`src/rtl/crc_pkg.sv`:
```
// Shared types and constants for the serial CRC engine: FSM state encoding and
// the 2-bit result codes reported on status.
package crc_pkg;

  typedef enum logic [1:0] {
    IDLE  = 2'd0,
    SHIFT = 2'd1,
    DONE  = 2'd2
  } state_e;

  localparam logic [1:0] NONE    = 2'b00;
  localparam logic [1:0] PASS    = 2'b01;
  localparam logic [1:0] FAIL    = 2'b10;
  localparam logic [1:0] BADPOLY = 2'b11;

endpackage

```
`src/rtl/crc_engine_if.sv`:
```
// Request/result bundle of crc_engine. Optional macro CRC_INJECT_EN adds the
// inject_err request bit.
interface crc_engine_if #(
  parameter int unsigned G_W = 5,
  parameter int unsigned D_W = 14
);

  logic                   start;
  logic                   mode;
  logic [D_W-1:0]         data_in;
  logic [G_W-2:0]         crc_in;
  logic [G_W-1:0]         G;
`ifdef CRC_INJECT_EN
  logic                   inject_err;
`endif
  logic                   busy;
  logic                   done;
  logic                   error;
  logic [1:0]             status;
  logic [G_W-2:0]         remainder;
  logic [D_W+G_W-2:0]     codeword;

`ifdef CRC_INJECT_EN
  modport master (
    output start, mode, data_in, crc_in, G, inject_err,
    input  busy, done, error, status, remainder, codeword
  );
  modport slave (
    input  start, mode, data_in, crc_in, G, inject_err,
    output busy, done, error, status, remainder, codeword
  );
`else
  modport master (
    output start, mode, data_in, crc_in, G,
    input  busy, done, error, status, remainder, codeword
  );
  modport slave (
    input  start, mode, data_in, crc_in, G,
    output busy, done, error, status, remainder, codeword
  );
`endif

endinterface

```
`src/rtl/crc_div_step.sv`:
```
// One polynomial long-division step: shift the next message bit into the
// remainder and subtract (XOR) the generator when the outgoing bit is set.
module crc_div_step #(
  parameter int unsigned G_W = 5
) (
  input  logic [G_W-2:0] i_rem,
  input  logic           i_bit,
  input  logic [G_W-2:0] i_poly,
  output logic [G_W-2:0] o_rem
);

  logic w_fb;

  assign w_fb = i_rem[G_W-2];

  // A 1-bit remainder has no lower bits to carry over.
  if (G_W == 2) begin : g_narrow
    assign o_rem = i_bit ^ (w_fb & i_poly[0]);
  end else begin : g_wide
    assign o_rem = {i_rem[G_W-3:0], i_bit} ^ (w_fb ? i_poly : '0);
  end

endmodule

```
`src/rtl/crc_engine.sv`:
```
// Bit-serial CRC generate/check engine (IDLE -> SHIFT -> DONE).
// Optional macro CRC_INJECT_EN adds an error-injection input on the bus.
module crc_engine
  import crc_pkg::*;
#(
  parameter int unsigned G_W = 5,
  parameter int unsigned D_W = 14
) (
  input logic         clk,
  input logic         reset,
  crc_engine_if.slave bus
);

  localparam int unsigned N  = D_W + G_W - 1;
  localparam int unsigned CW = $clog2(N + 1);

  state_e          r_state, w_state_nxt;
  logic [D_W-1:0]  r_data;
  logic [G_W-2:0]  r_tail;
  logic [G_W-2:0]  r_poly;
  logic [G_W-2:0]  r_rem;
  logic [N-1:0]    r_stream;
  logic            r_mode;
  logic [CW-1:0]   r_cnt;
  logic [1:0]      r_status;

  logic            w_accept;
  logic            w_last;
  logic            w_poly_ok;
  logic [D_W-1:0]  w_data_lat;
  logic [G_W-2:0]  w_rem_nxt;

  assign w_accept  = (r_state != SHIFT) && bus.start;
  assign w_last    = (r_state == SHIFT) && (r_cnt == CW'(N - 1));
  assign w_poly_ok = bus.G[G_W-1];

`ifdef CRC_INJECT_EN
  assign w_data_lat = bus.data_in ^ D_W'(bus.inject_err);
`else
  assign w_data_lat = bus.data_in;
`endif

  crc_div_step #(
    .G_W (G_W)
  ) u_div_step (
    .i_rem  (r_rem),
    .i_bit  (r_stream[N-1]),
    .i_poly (r_poly),
    .o_rem  (w_rem_nxt)
  );

  always_ff @(posedge clk) begin
    if (reset) begin
      r_state <= IDLE;
    end else begin
      r_state <= w_state_nxt;
    end
  end

  always_comb begin
    w_state_nxt = r_state;
    unique case (r_state)
      IDLE, DONE: begin
        if (bus.start) begin
          w_state_nxt = w_poly_ok ? SHIFT : DONE;
        end
      end
      SHIFT: begin
        if (w_last) begin
          w_state_nxt = DONE;
        end
      end
      default: w_state_nxt = IDLE;
    endcase
  end

  // Datapath: operands are captured once on accept so later input changes
  // cannot disturb a running division.
  always_ff @(posedge clk) begin
    if (reset) begin
      r_data   <= '0;
      r_tail   <= '0;
      r_poly   <= '0;
      r_rem    <= '0;
      r_stream <= '0;
      r_mode   <= 1'b0;
      r_cnt    <= '0;
      r_status <= NONE;
    end else if (w_accept) begin
      r_data   <= w_data_lat;
      r_tail   <= bus.crc_in;
      r_poly   <= bus.G[G_W-2:0];
      r_mode   <= bus.mode;
      r_rem    <= '0;
      r_cnt    <= '0;
      r_stream <= bus.mode ? {w_data_lat, bus.crc_in} : {w_data_lat, {(G_W-1){1'b0}}};
      r_status <= w_poly_ok ? NONE : BADPOLY;
    end else if (r_state == SHIFT) begin
      r_rem    <= w_rem_nxt;
      r_stream <= r_stream << 1;
      r_cnt    <= r_cnt + CW'(1);
      if (w_last) begin
        if (!r_mode) begin
          r_status <= PASS;
        end else begin
          r_status <= (w_rem_nxt == '0) ? PASS : FAIL;
        end
      end
    end
  end

  always_comb begin
    bus.busy      = (r_state == SHIFT);
    bus.done      = (r_state == DONE);
    bus.status    = r_status;
    bus.error     = r_status[1];
    bus.remainder = '0;
    bus.codeword  = '0;
    if (r_state == DONE) begin
      bus.remainder = r_rem;
      bus.codeword  = {r_data, (r_mode ? r_tail : r_rem)};
    end
  end

endmodule
```
`src/flat_wrapper.sv`:
```
// flat-port wrapper written by rule: the top's interface ports become plain ports
module crc_engine_flat import crc_pkg::*;
#(
  parameter int unsigned G_W = 5,
  parameter int unsigned D_W = 14
)
  (clk, reset, bus_start, bus_mode, bus_data_in, bus_crc_in, bus_G, bus_busy, bus_done, bus_error, bus_status, bus_remainder, bus_codeword);
  crc_engine_if #(.G_W(G_W), .D_W(D_W)) bus_i ();
  input logic clk;
  input logic reset;
  input wire logic [$bits(bus_i.start)-1:0] bus_start;
  input wire logic [$bits(bus_i.mode)-1:0] bus_mode;
  input wire logic [$bits(bus_i.data_in)-1:0] bus_data_in;
  input wire logic [$bits(bus_i.crc_in)-1:0] bus_crc_in;
  input wire logic [$bits(bus_i.G)-1:0] bus_G;
  output wire logic [$bits(bus_i.busy)-1:0] bus_busy;
  output wire logic [$bits(bus_i.done)-1:0] bus_done;
  output wire logic [$bits(bus_i.error)-1:0] bus_error;
  output wire logic [$bits(bus_i.status)-1:0] bus_status;
  output wire logic [$bits(bus_i.remainder)-1:0] bus_remainder;
  output wire logic [$bits(bus_i.codeword)-1:0] bus_codeword;
  assign bus_i.start = bus_start;
  assign bus_i.mode = bus_mode;
  assign bus_i.data_in = bus_data_in;
  assign bus_i.crc_in = bus_crc_in;
  assign bus_i.G = bus_G;
  assign bus_busy = bus_i.busy;
  assign bus_done = bus_i.done;
  assign bus_error = bus_i.error;
  assign bus_status = bus_i.status;
  assign bus_remainder = bus_i.remainder;
  assign bus_codeword = bus_i.codeword;
  crc_engine #(.G_W(G_W), .D_W(D_W)) u_core (.clk(clk), .reset(reset), .bus(bus_i));
endmodule
```
`config.mk`:
```
export PLATFORM = ihp-sg13g2
export DESIGN_NAME = crc_engine_flat
export DESIGN_NICKNAME = d
export VERILOG_FILES = /design/src/rtl/crc_pkg.sv /design/src/rtl/crc_engine_if.sv /design/src/rtl/crc_div_step.sv /design/src/rtl/crc_engine.sv /design/src/flat_wrapper.sv
export SDC_FILE = /design/constraint.sdc
export NUM_CORES = 1
export LEC_CHECK = 0
export BUFFER_PORTS_ARGS = -buffer_cell sg13g2_buf_4
export CAP_MARGIN = 25
export CELL_PAD_IN_SITES_DETAIL_PLACEMENT = 0
export CELL_PAD_IN_SITES_GLOBAL_PLACEMENT = 1
export CORE_ASPECT_RATIO = 1.2
export CORE_MARGIN = 24
export CORE_UTILIZATION = 40
export DETAILED_ROUTE_END_ITERATION = 10
export GPL_TIMING_DRIVEN = 0
export PLACE_DENSITY = 0.74
export SLEW_MARGIN = 20
export SYNTH_ARGS = -nofsm -noshare
export SYNTH_HDL_FRONTEND = slang
export SYNTH_HIERARCHICAL = 1
export SYNTH_SLANG_ARGS = --single-unit
```
`constraint.sdc`:
```
create_clock -name clk -period 1.4 [get_ports clk]
set_clock_uncertainty 0.15 [all_clocks]
set_input_delay 0.28 -clock clk [delete_from_list [all_inputs] [get_ports clk]]
set_output_delay 0.28 -clock clk [all_outputs]
set_load 0.02 [all_outputs]
```
==> impl_metrics.toml, run 1 <==
[place]
hpwlAfterDp_um = 8710
io_buffers = 52
gp_congestion = 0.482
dp_cells = 443

[clocking]
htree_num_levels = 3
clk_pin_slew_worst_paths_ns = 0.05
numCtsBuffers = 9
insertion_delay_ns = 0.24
cts_max_path_buffers = 2
clkSinkCount = 54
cts_tree = "done"
root_buffer = "buf_4"

[floorplan]
core_area_um2 = 12000
die-area_um2 = 25700
fp.dieH_um = 171
ios = 54
row_count = 31
start_util_pct = 42.0
die_width_um = 150
taps = 0

[timing]
drv_fanout = 0
rsz0062_at_grt = "true"
hold_slack_ns = 0.0580
post-route-period-util_pct = 103
hold_viol_final = 0
tightest_slew_ns = 0.202
setup_tns_ns = -0.334
layout_setup_ws_ns = -0.0386
slew_viol_final = 0
fmax_ghz = 0.695
slew_headroom_pct = 92.0
post-route-min-period_ns = 1.44
finalSetupViolations = 15

[grt]
grt_pass1_wl_um = 17000
gr-total-overflow = 0
grt_max_degree = 9
grt_usage_pct = 6.10
grt_pass1_vias = 2531
antenna_found_initial = 0

[pwr]
p_leak_nw = 358
total_power_mw = 3.18
power_density_nw_per_um2 = 463
vdd_drop_max_uv = 16200

[routing]
ant_nets = 0
firstDrtPassIters = 4
drc = 0
vias = 2458
drt-vias-per-instance = 5.25
wire_per_inst_um = 23.9
routed_wl_um = 11200
drt_iter0_drc = 132

[critical_path]
critPathCaptureType = "output pin"
required_ns = 0.97
worstSetupPathType = "reg -> out"
path_max_fanout = 8
crit_path_start_kind = "register"
arrival_ns = 1.01

[run]
cap_violations = 0

[finish]
n_antenna_cell = 0
layout-drive-gt1-share_pct = 20.7
post-route-util_pct = 57.3
instances_no_fill = 468
nNetsFinal = 495
final_cell_mix = "nand2_1, buf_4, tiehi"
fillCellCount = 693
area_delta_synth_final_pct = 36.5
final_common_cell = "nand2_1"

[logic_synthesis]
syn_inst = 318
ys_seq_area_share_pct = 52.6
synthFlopType = "dfrbpq_1"
syn_avg_cell_area_um2 = 15.8
synth_seq_cells = 54
netlist-cell-type-count = 27
synth_area_um2 = 5030
yosys_warnings = 5

[worst_hold_path]
hold_path_class = "in -> reg"

[run_status]
status = "finished with violations"
violations = "negative setup slack"
==> timing repair <==
action | in CTS | in global routing
setup buffers | 9 | 9
gates resized for setup | 32 | 21
pin swaps | 3 | 1
setup endpoints to repair | 34 | 53
hold buffers | 0 | 0
==> cells by family (layout without fill, tap and decap cells) <==
kind of cell / after synthesis / after routing / synth area share (%)
simple gates: 164 / 164 / 26.5
buf+inv: 29 / 126 / 4.48
mux: 14 / 14 / 5.05
xor+xnor: 8 / 8 / 2.31
other cells: 1 / 54 / 0.144
flops: 54 / 54 / 52.6
compound gates: 48 / 48 / 8.88
==> worst max-delay path, cell delays in order, from the launching register on <==
cell	delay, ns
dfrbpq_2	0.19
nand2b_2	0.13
inv_2	0.06
buf_8	0.08
buf_16	0.07
buf_16	0.07
and2_1	0.10
buf_8	0.08
==> synthesized netlist by cell type, types with 2 or more instances <==
library cell | n | share of area, %
xnor2_1 | 8 | 2.3
buf_2 | 3 | 0.54
inv_1 | 8 | 0.87
and2_1 | 21 | 3.8
nand2_2 | 4 | 0.87
o21ai_1 | 3 | 0.54
nor2_1 | 39 | 5.6
nand2_1 | 64 | 9.2
buf_1 | 16 | 2.3
nor3_1 | 16 | 2.9
or4_1 | 2 | 0.58
nand3_1 | 6 | 1.1
dfrbpq_1 | 54 | 53
nand2b_1 | 7 | 1.3
a21oi_1 | 42 | 7.6
mux2_1 | 14 | 5.1
==> stage by stage <==
stage               instance area [um2]  setup WS, ns
finish                             6860       -0.0386
global placement                   6170        -0.285
floorplan                          5410         0.121
CTS                                6720       -0.0809
detailed placement                 6310        -0.470
global route                       6860        -0.105
==> path summary, 6_finish.rpt <==
path | from | end | slack, ns | cells past startpoint
setup reg to reg | u_core/r_state[0] | u_core/bus.status[0] | 0.06 | 11
hold reg to reg | u_core/r_data[2] | u_core/r_data[2] | 0.15 | 2
setup / recovery | u_core/r_state[0] | bus_codeword[11] | -0.04 | 7
hold / removal | bus_G[1] | u_core/r_poly[1] | 0.06 | 3
==> where the power goes <==
group	internal [mW]	switching, mW
sequential	2.18	0.0291
combinational	0.188	0.196
clock	0.242	0.339
total	2.61	0.564
==> sequential cells by signal, indices dropped and copies added, names as in the netlist <==
signal	flops
u_core/r_stream	18
u_core/r_data	14
u_core/r_cnt	5
u_core/r_poly	4
u_core/r_rem	4
u_core/r_tail	4
u_core/bus.status	2
u_core/r_state	2
u_core/r_mode	1
==> layout make-up <==
class	instances	area (um2)	area share (%)
Sequential cell	54	2650	38.6
Multi-Input combinational cell	234	2170	31.6
Timing Repair Buffer	86	1220	17.8
Tie cell	54	392	5.71
Buffer	21	238	3.46
Clock buffer	9	131	1.90
Inverter	8	49.0	0.714
Clock inverter	2	10.9	0.159
==> metal layers <==
metal	up-vias	routed length, um	GRT usage (%)
Metal1	1336	-	-
Metal2	1098	6150	15.4
Metal3	24	4930	9.59
Metal4	0	84	0
Metal5	-	0	0
Note: power is estimated with default switching activity, not from simulation.
==> inputs of run 2 (changes only) <==
Settings changed: TNS_END_PERCENT set to 1.
==> run 2 against run 1 <==
Compared with the run above:
- the flow still finishes with violations (negative setup slack)
- sequential share of layout area increased by 0.31 points
- global-route usage about the same
- sequential power about the same
- clock power about the same
- final area decreased by 0.79%
- non-clock buffer count decreased by 7
- critical path type unchanged
- highest routed layer unchanged
- sequential cell count unchanged
==> impl_metrics.toml, run 2 (same netlist as run 1, synthesis figures left out) <==
[finish]
area_delta_synth_final_pct = 35.4
layout-drive-gt1-share_pct = 21.0
nNetsFinal = 488
fillCellCount = 692
reg_top3 = "u_core/r_stream (18), u_core/r_data (14), u_core/r_cnt (5)"
final_cell_area_um2 = 6810
largest_register_ffs = 18
n_antenna_cell = 0
final_common_cell = "nand2_1"
final_cell_mix = "nand2_1, tiehi, buf_4"
top_register = "u_core/r_stream"

[routing]
drt_iter0_drc = 150
wire_per_inst_um = 24.1
firstDrtPassIters = 4
vias = 2415
ant_nets = 0
routed_wl_um = 11100
drc = 0
drt-vias-per-instance = 5.24

[critical_path]
crit_path_start_kind = "register"
arrival_ns = 1.01
path_max_fanout = 8
rr_startpoint = "u_core/r_state[0]"
worstSetupPathType = "reg -> out"
required_ns = 0.97
crit_start = "u_core/r_state[0]"
critPathCaptureType = "output pin"

[grt]
antenna_found_initial = 0
grt_max_degree = 9
grt_pass1_vias = 2541
gr-total-overflow = 0
grt_usage_pct = 6.13
grt_pass1_wl_um = 17100

[floorplan]
core_area_um2 = 12000
die-area_um2 = 25700
taps = 0
fp.dieH_um = 171
start_util_pct = 42.0
die_width_um = 150
row_count = 31
ios = 54

[pwr]
vdd_drop_max_uv = 16200
p_leak_nw = 362
power_density_nw_per_um2 = 466
total_power_mw = 3.17

[timing]
tightest_slew_ns = 0.265
setup_tns_ns = -0.362
rsz0062_at_grt = "true"
finalSetupViolations = 15
slew_headroom_pct = 89.4
fmax_ghz = 0.694
post-route-period-util_pct = 103
hold_viol_final = 0
drv_fanout = 0
layout_setup_ws_ns = -0.0411
slew_viol_final = 0
post-route-min-period_ns = 1.44

[place]
hpwlAfterDp_um = 8710
io_buffers = 52
gp_congestion = 0.482
place_area_um2 = 6310

[clocking]
insertion_delay_ns = 0.24
clk_pin_slew_worst_paths_ns = 0.05
clkSinkCount = 54
numCtsBuffers = 9
cts_tree = "done"
cts_max_path_buffers = 2
root_buffer = "buf_4"
cts_hold_buf = 0
htree_num_levels = 3

[run_status]
status = "finished with violations"
violations = "negative setup slack"

[worst_hold_path]
worstHoldStart = "bus_G[1]"
hold_path_class = "in -> reg"

[run]
cap_violations = 0
[run 2: where the power goes]
| group | switching, mW | total [mW] | internal [mW] |
|---|---|---|---|
| Combinational | 0.193 | 0.379 | 0.186 |
| Clock | 0.340 | 0.582 | 0.242 |
| Sequential | 0.0293 | 2.21 | 2.18 |
[run 2: per-stage QoR]
step	utilization, %	worst slack (ns)	cells	hold WS (ns)
5_1_grt	56.8	-0.107	461	0.0396
6_report	56.8	-0.0411	461	0.0610
4_1_cts	56.2	-0.0809	462	0.0511
2_1_floorplan	-	0.121	371	0.127
3_5_place_dp	52.7	-0.470	443	0.138
3_3_place_gp	51.5	-0.285	423	0.137
[run 2: final cells by class]
cell class / instances / area, um2 / area share [%]
buffer: 21 / 223 / 3.28
clock buffer: 9 / 131 / 1.92
tie: 54 / 392 / 5.76
timing repair buffer: 79 / 1180 / 17.4
inverter: 8 / 47.2 / 0.693
sequential: 54 / 2650 / 38.9
multi-input combinational: 234 / 2170 / 31.9
clock inverter: 2 / 10.9 / 0.160
[run 2: worst max-delay path, stage by stage (launching register included)]
cell	delay, ns
dfrbpq_2	0.19
nand2b_2	0.13
inv_2	0.06
buf_8	0.08
buf_16	0.07
buf_16	0.07
and2_1	0.10
buf_8	0.08
[run 2: worst paths after layout]
check	end	slack, ns	depth (start not counted)
worst max register to register	u_core/bus.status[1]	0.03	7
worst min register to register	u_core/r_data[2]	0.15	2
worst min-delay path	u_core/r_poly[1]	0.06	3
worst max-delay path	bus_codeword[11]	-0.04	7
[run 2: timing repair]
action / 4_1_cts / 5_1_grt
gates resized for setup: 32 / 20
endpoints found under the setup margin: 34 / 53
pin swaps: 4 / 0
setup buffers: 9 / 0
[run 2: routing by layer]
metal   vias up  track usage, %  wire (um)
Metal1     1317               -          -
Metal3       17            9.62       4910
Metal4        0               0        144
Metal5        -               0          0
Metal2     1081            15.5       6050
==> inputs of run 3 (changes only) <==
Settings changed: CORE_ASPECT_RATIO 1.2 to not set.
==> run 3 against run 2 <==
Compared with the run above:
- first-iteration DRC count increased by 5.3%
- via count decreased by 0.37%
- sequential cell count unchanged
- routed wire length decreased by 1.2%
- combinational power about the same
- worst setup slack improved by 0.0055 ns
- die area decreased by 0.18%
- sequential share of layout area decreased by 0.48 points
- hold slack improved by 0.0035 ns
- sequential power about the same
- the run still ends with negative setup slack unresolved
- global-route usage decreased by 0.054 points
- maximum frequency increased by 0.38%
==> impl_metrics.toml, run 3 (same netlist as run 1, synthesis figures left out) <==
[run_status]
status = "finished with violations"
violations = "negative setup slack"

[critical_path]
rrSetupSlack_ns = 0.03
worstSetupPathType = "reg -> out"
crit_buf_inv = 5
r2r_cells = 7
r2r_end = "u_core/bus.status[1]"
required_ns = 0.97
crit_slowest_cell = "dfrbpq_2"
path_depth = 7
crit_chain = "nand2b_2 > inv_2 > buf_8 > buf_16 > buf_16 > and2_1 > buf_8"
rr_startpoint = "u_core/r_state[0]"
path_max_fanout = 8
critPathCaptureType = "output pin"
arrival_ns = 1.01
crit_path_start_kind = "register"
cp_slowest_stage_delay_ns = 0.19
critPathTopFamily = "buffers and inverters"

[grt]
antenna_found_initial = 0
grt_max_degree = 9
grt_usage_pct = 6.08
gr-total-overflow = 0
grt_pass1_vias = 2588
grt-busiest-layer = "Metal2"
metal4_usage_pct = 0
grtUsagemetal2_pct = 15.7
grt_pass1_wl_um = 17400
grtUsagemetal3_pct = 9.28

[clocking]
clk_pin_slew_worst_paths_ns = 0.05
root_buffer = "buf_4"
cts_max_path_buffers = 2
cts_tree = "done"
numCtsBuffers = 9
cts_hold_buf = 0
htree_num_levels = 3
clkSinkCount = 54
insertion_delay_ns = 0.23

[floorplan]
die_width_um = 160
taps = 0
start_util_pct = 41.0
row_count = 29
die-area_um2 = 25600
ios = 54
core_area_um2 = 12300
fp.dieH_um = 160

[place]
io_buffers = 52
place_area_um2 = 6310
gp_congestion = 0.500
hpwlAfterDp_um = 8620

[timing]
layout_setup_ws_ns = -0.0356
hold_viol_final = 0
tightest_slew_ns = 0.249
rsz0062_at_grt = "true"
slew_headroom_pct = 90.1
post-route-min-period_ns = 1.44
hold_slack_ns = 0.0644
finalSetupViolations = 7
slew_viol_final = 0
post-route-period-util_pct = 103
fmax_ghz = 0.697
drv_fanout = 0

[routing]
firstDrtPassIters = 4
drc = 0
routed_wl_um = 11000
wire_per_inst_um = 23.7
ant_nets = 0
drt-vias-per-instance = 5.20
vias = 2406
drt_iter0_drc = 158

[run]
cap_violations = 0

[finish]
n_antenna_cell = 0
largest_register_ffs = 18
final_cell_mix = "nand2_1, tiehi, dfrbpq_1"
layout-drive-gt1-share_pct = 20.7
top_register = "u_core/r_stream"
reg_top3 = "u_core/r_stream (18), u_core/r_data (14), u_core/r_cnt (5)"
nNetsFinal = 490
final_common_cell = "nand2_1"
final_cell_area_um2 = 6890
area_delta_synth_final_pct = 37.1

[worst_hold_path]
whs_path_depth = 3
hold_path_class = "in -> reg"
worstHoldStart = "bus_G[2]"
hold-path-endpoint = "u_core/r_poly[2]"

[pwr]
p_leak_nw = 376
power_density_nw_per_um2 = 460
vdd_drop_max_uv = 7750
run 3: changes by cell type in the layout (fill, tap and decap cells not counted):
cell / delta
buf_4: -9
nand2_1: -1
and2_1: +1
buf_8: +8
and2_2: -1
a21oi_2: +1
inv_1: +1
a21oi_1: -1
buf_1: +3
inv_2: -1
nand2_2: +1
run 3: layout make-up:
type | count | area, um2
clock inverters | 2 | 10.9
inverters | 8 | 45.4
fillers | 710 | 5370
plain buffers | 21 | 221
repair buffers | 81 | 1260
tie cells | 54 | 392
flip-flops and latches | 54 | 2650
clock buffers | 9 | 131
multi-input cells | 234 | 2180
run 3: metrics by stage:
stage	worst slack, ns	util (%)	TNS, ns	total power [mW]	cells
2_1_floorplan	0.121	-	0	2.43	371
3_3_place_gp	-0.243	50.3	-2.33	2.55	423
3_5_place_dp	-0.391	51.5	-8.29	2.57	443
4_1_cts	-0.108	55.5	-1.30	3.19	462
5_1_grt	-0.153	56.2	-2.36	3.30	463
6_report	-0.0356	56.2	-0.197	3.17	463
run 3: worst reg2reg max path: stages, from the launching register on:
cell and delay (ns):
dfrbpq_2 0.19, buf_1 0.08, buf_2 0.09, nand3b_1 0.19, or4_1 0.21, buf_4 0.09
or4_1 0.16, a21oi_1 0.08
run 3: worst max-delay path by stage:
stage,from,endpoint,slack [ns]
6_report,u_core/r_state[0],bus_remainder[2],-0.04
3_5_place_dp,u_core/r_state[0],bus_remainder[2],-0.39
5_1_grt,u_core/r_state[0],bus_codeword[15],-0.15
2_1_floorplan,u_core/r_state[0],bus_codeword[11],0.12
3_3_place_gp,u_core/r_state[0],bus_remainder[2],-0.24
4_1_cts,u_core/r_state[0],bus_codeword[16],-0.11
run 3: repair_timing:
item | in CTS | in global routing
resized for setup | 40 | 16
setup buffers | 9 | 1
pin swaps | 3 | 4
endpoints found under the setup margin | 23 | 48
run 3: report_power, final:
group	total [mW]	switching [mW]	internal [mW]
logic	0.379	0.191	0.188
registers	2.21	0.0288	2.18
clock network	0.575	0.333	0.242
run 3: layer usage:
metal   wire length [um]  part of all wire, %
Metal5                 0                    0
Metal4               313                  2.9
Metal3              4760                   43
Metal2              5900                   54
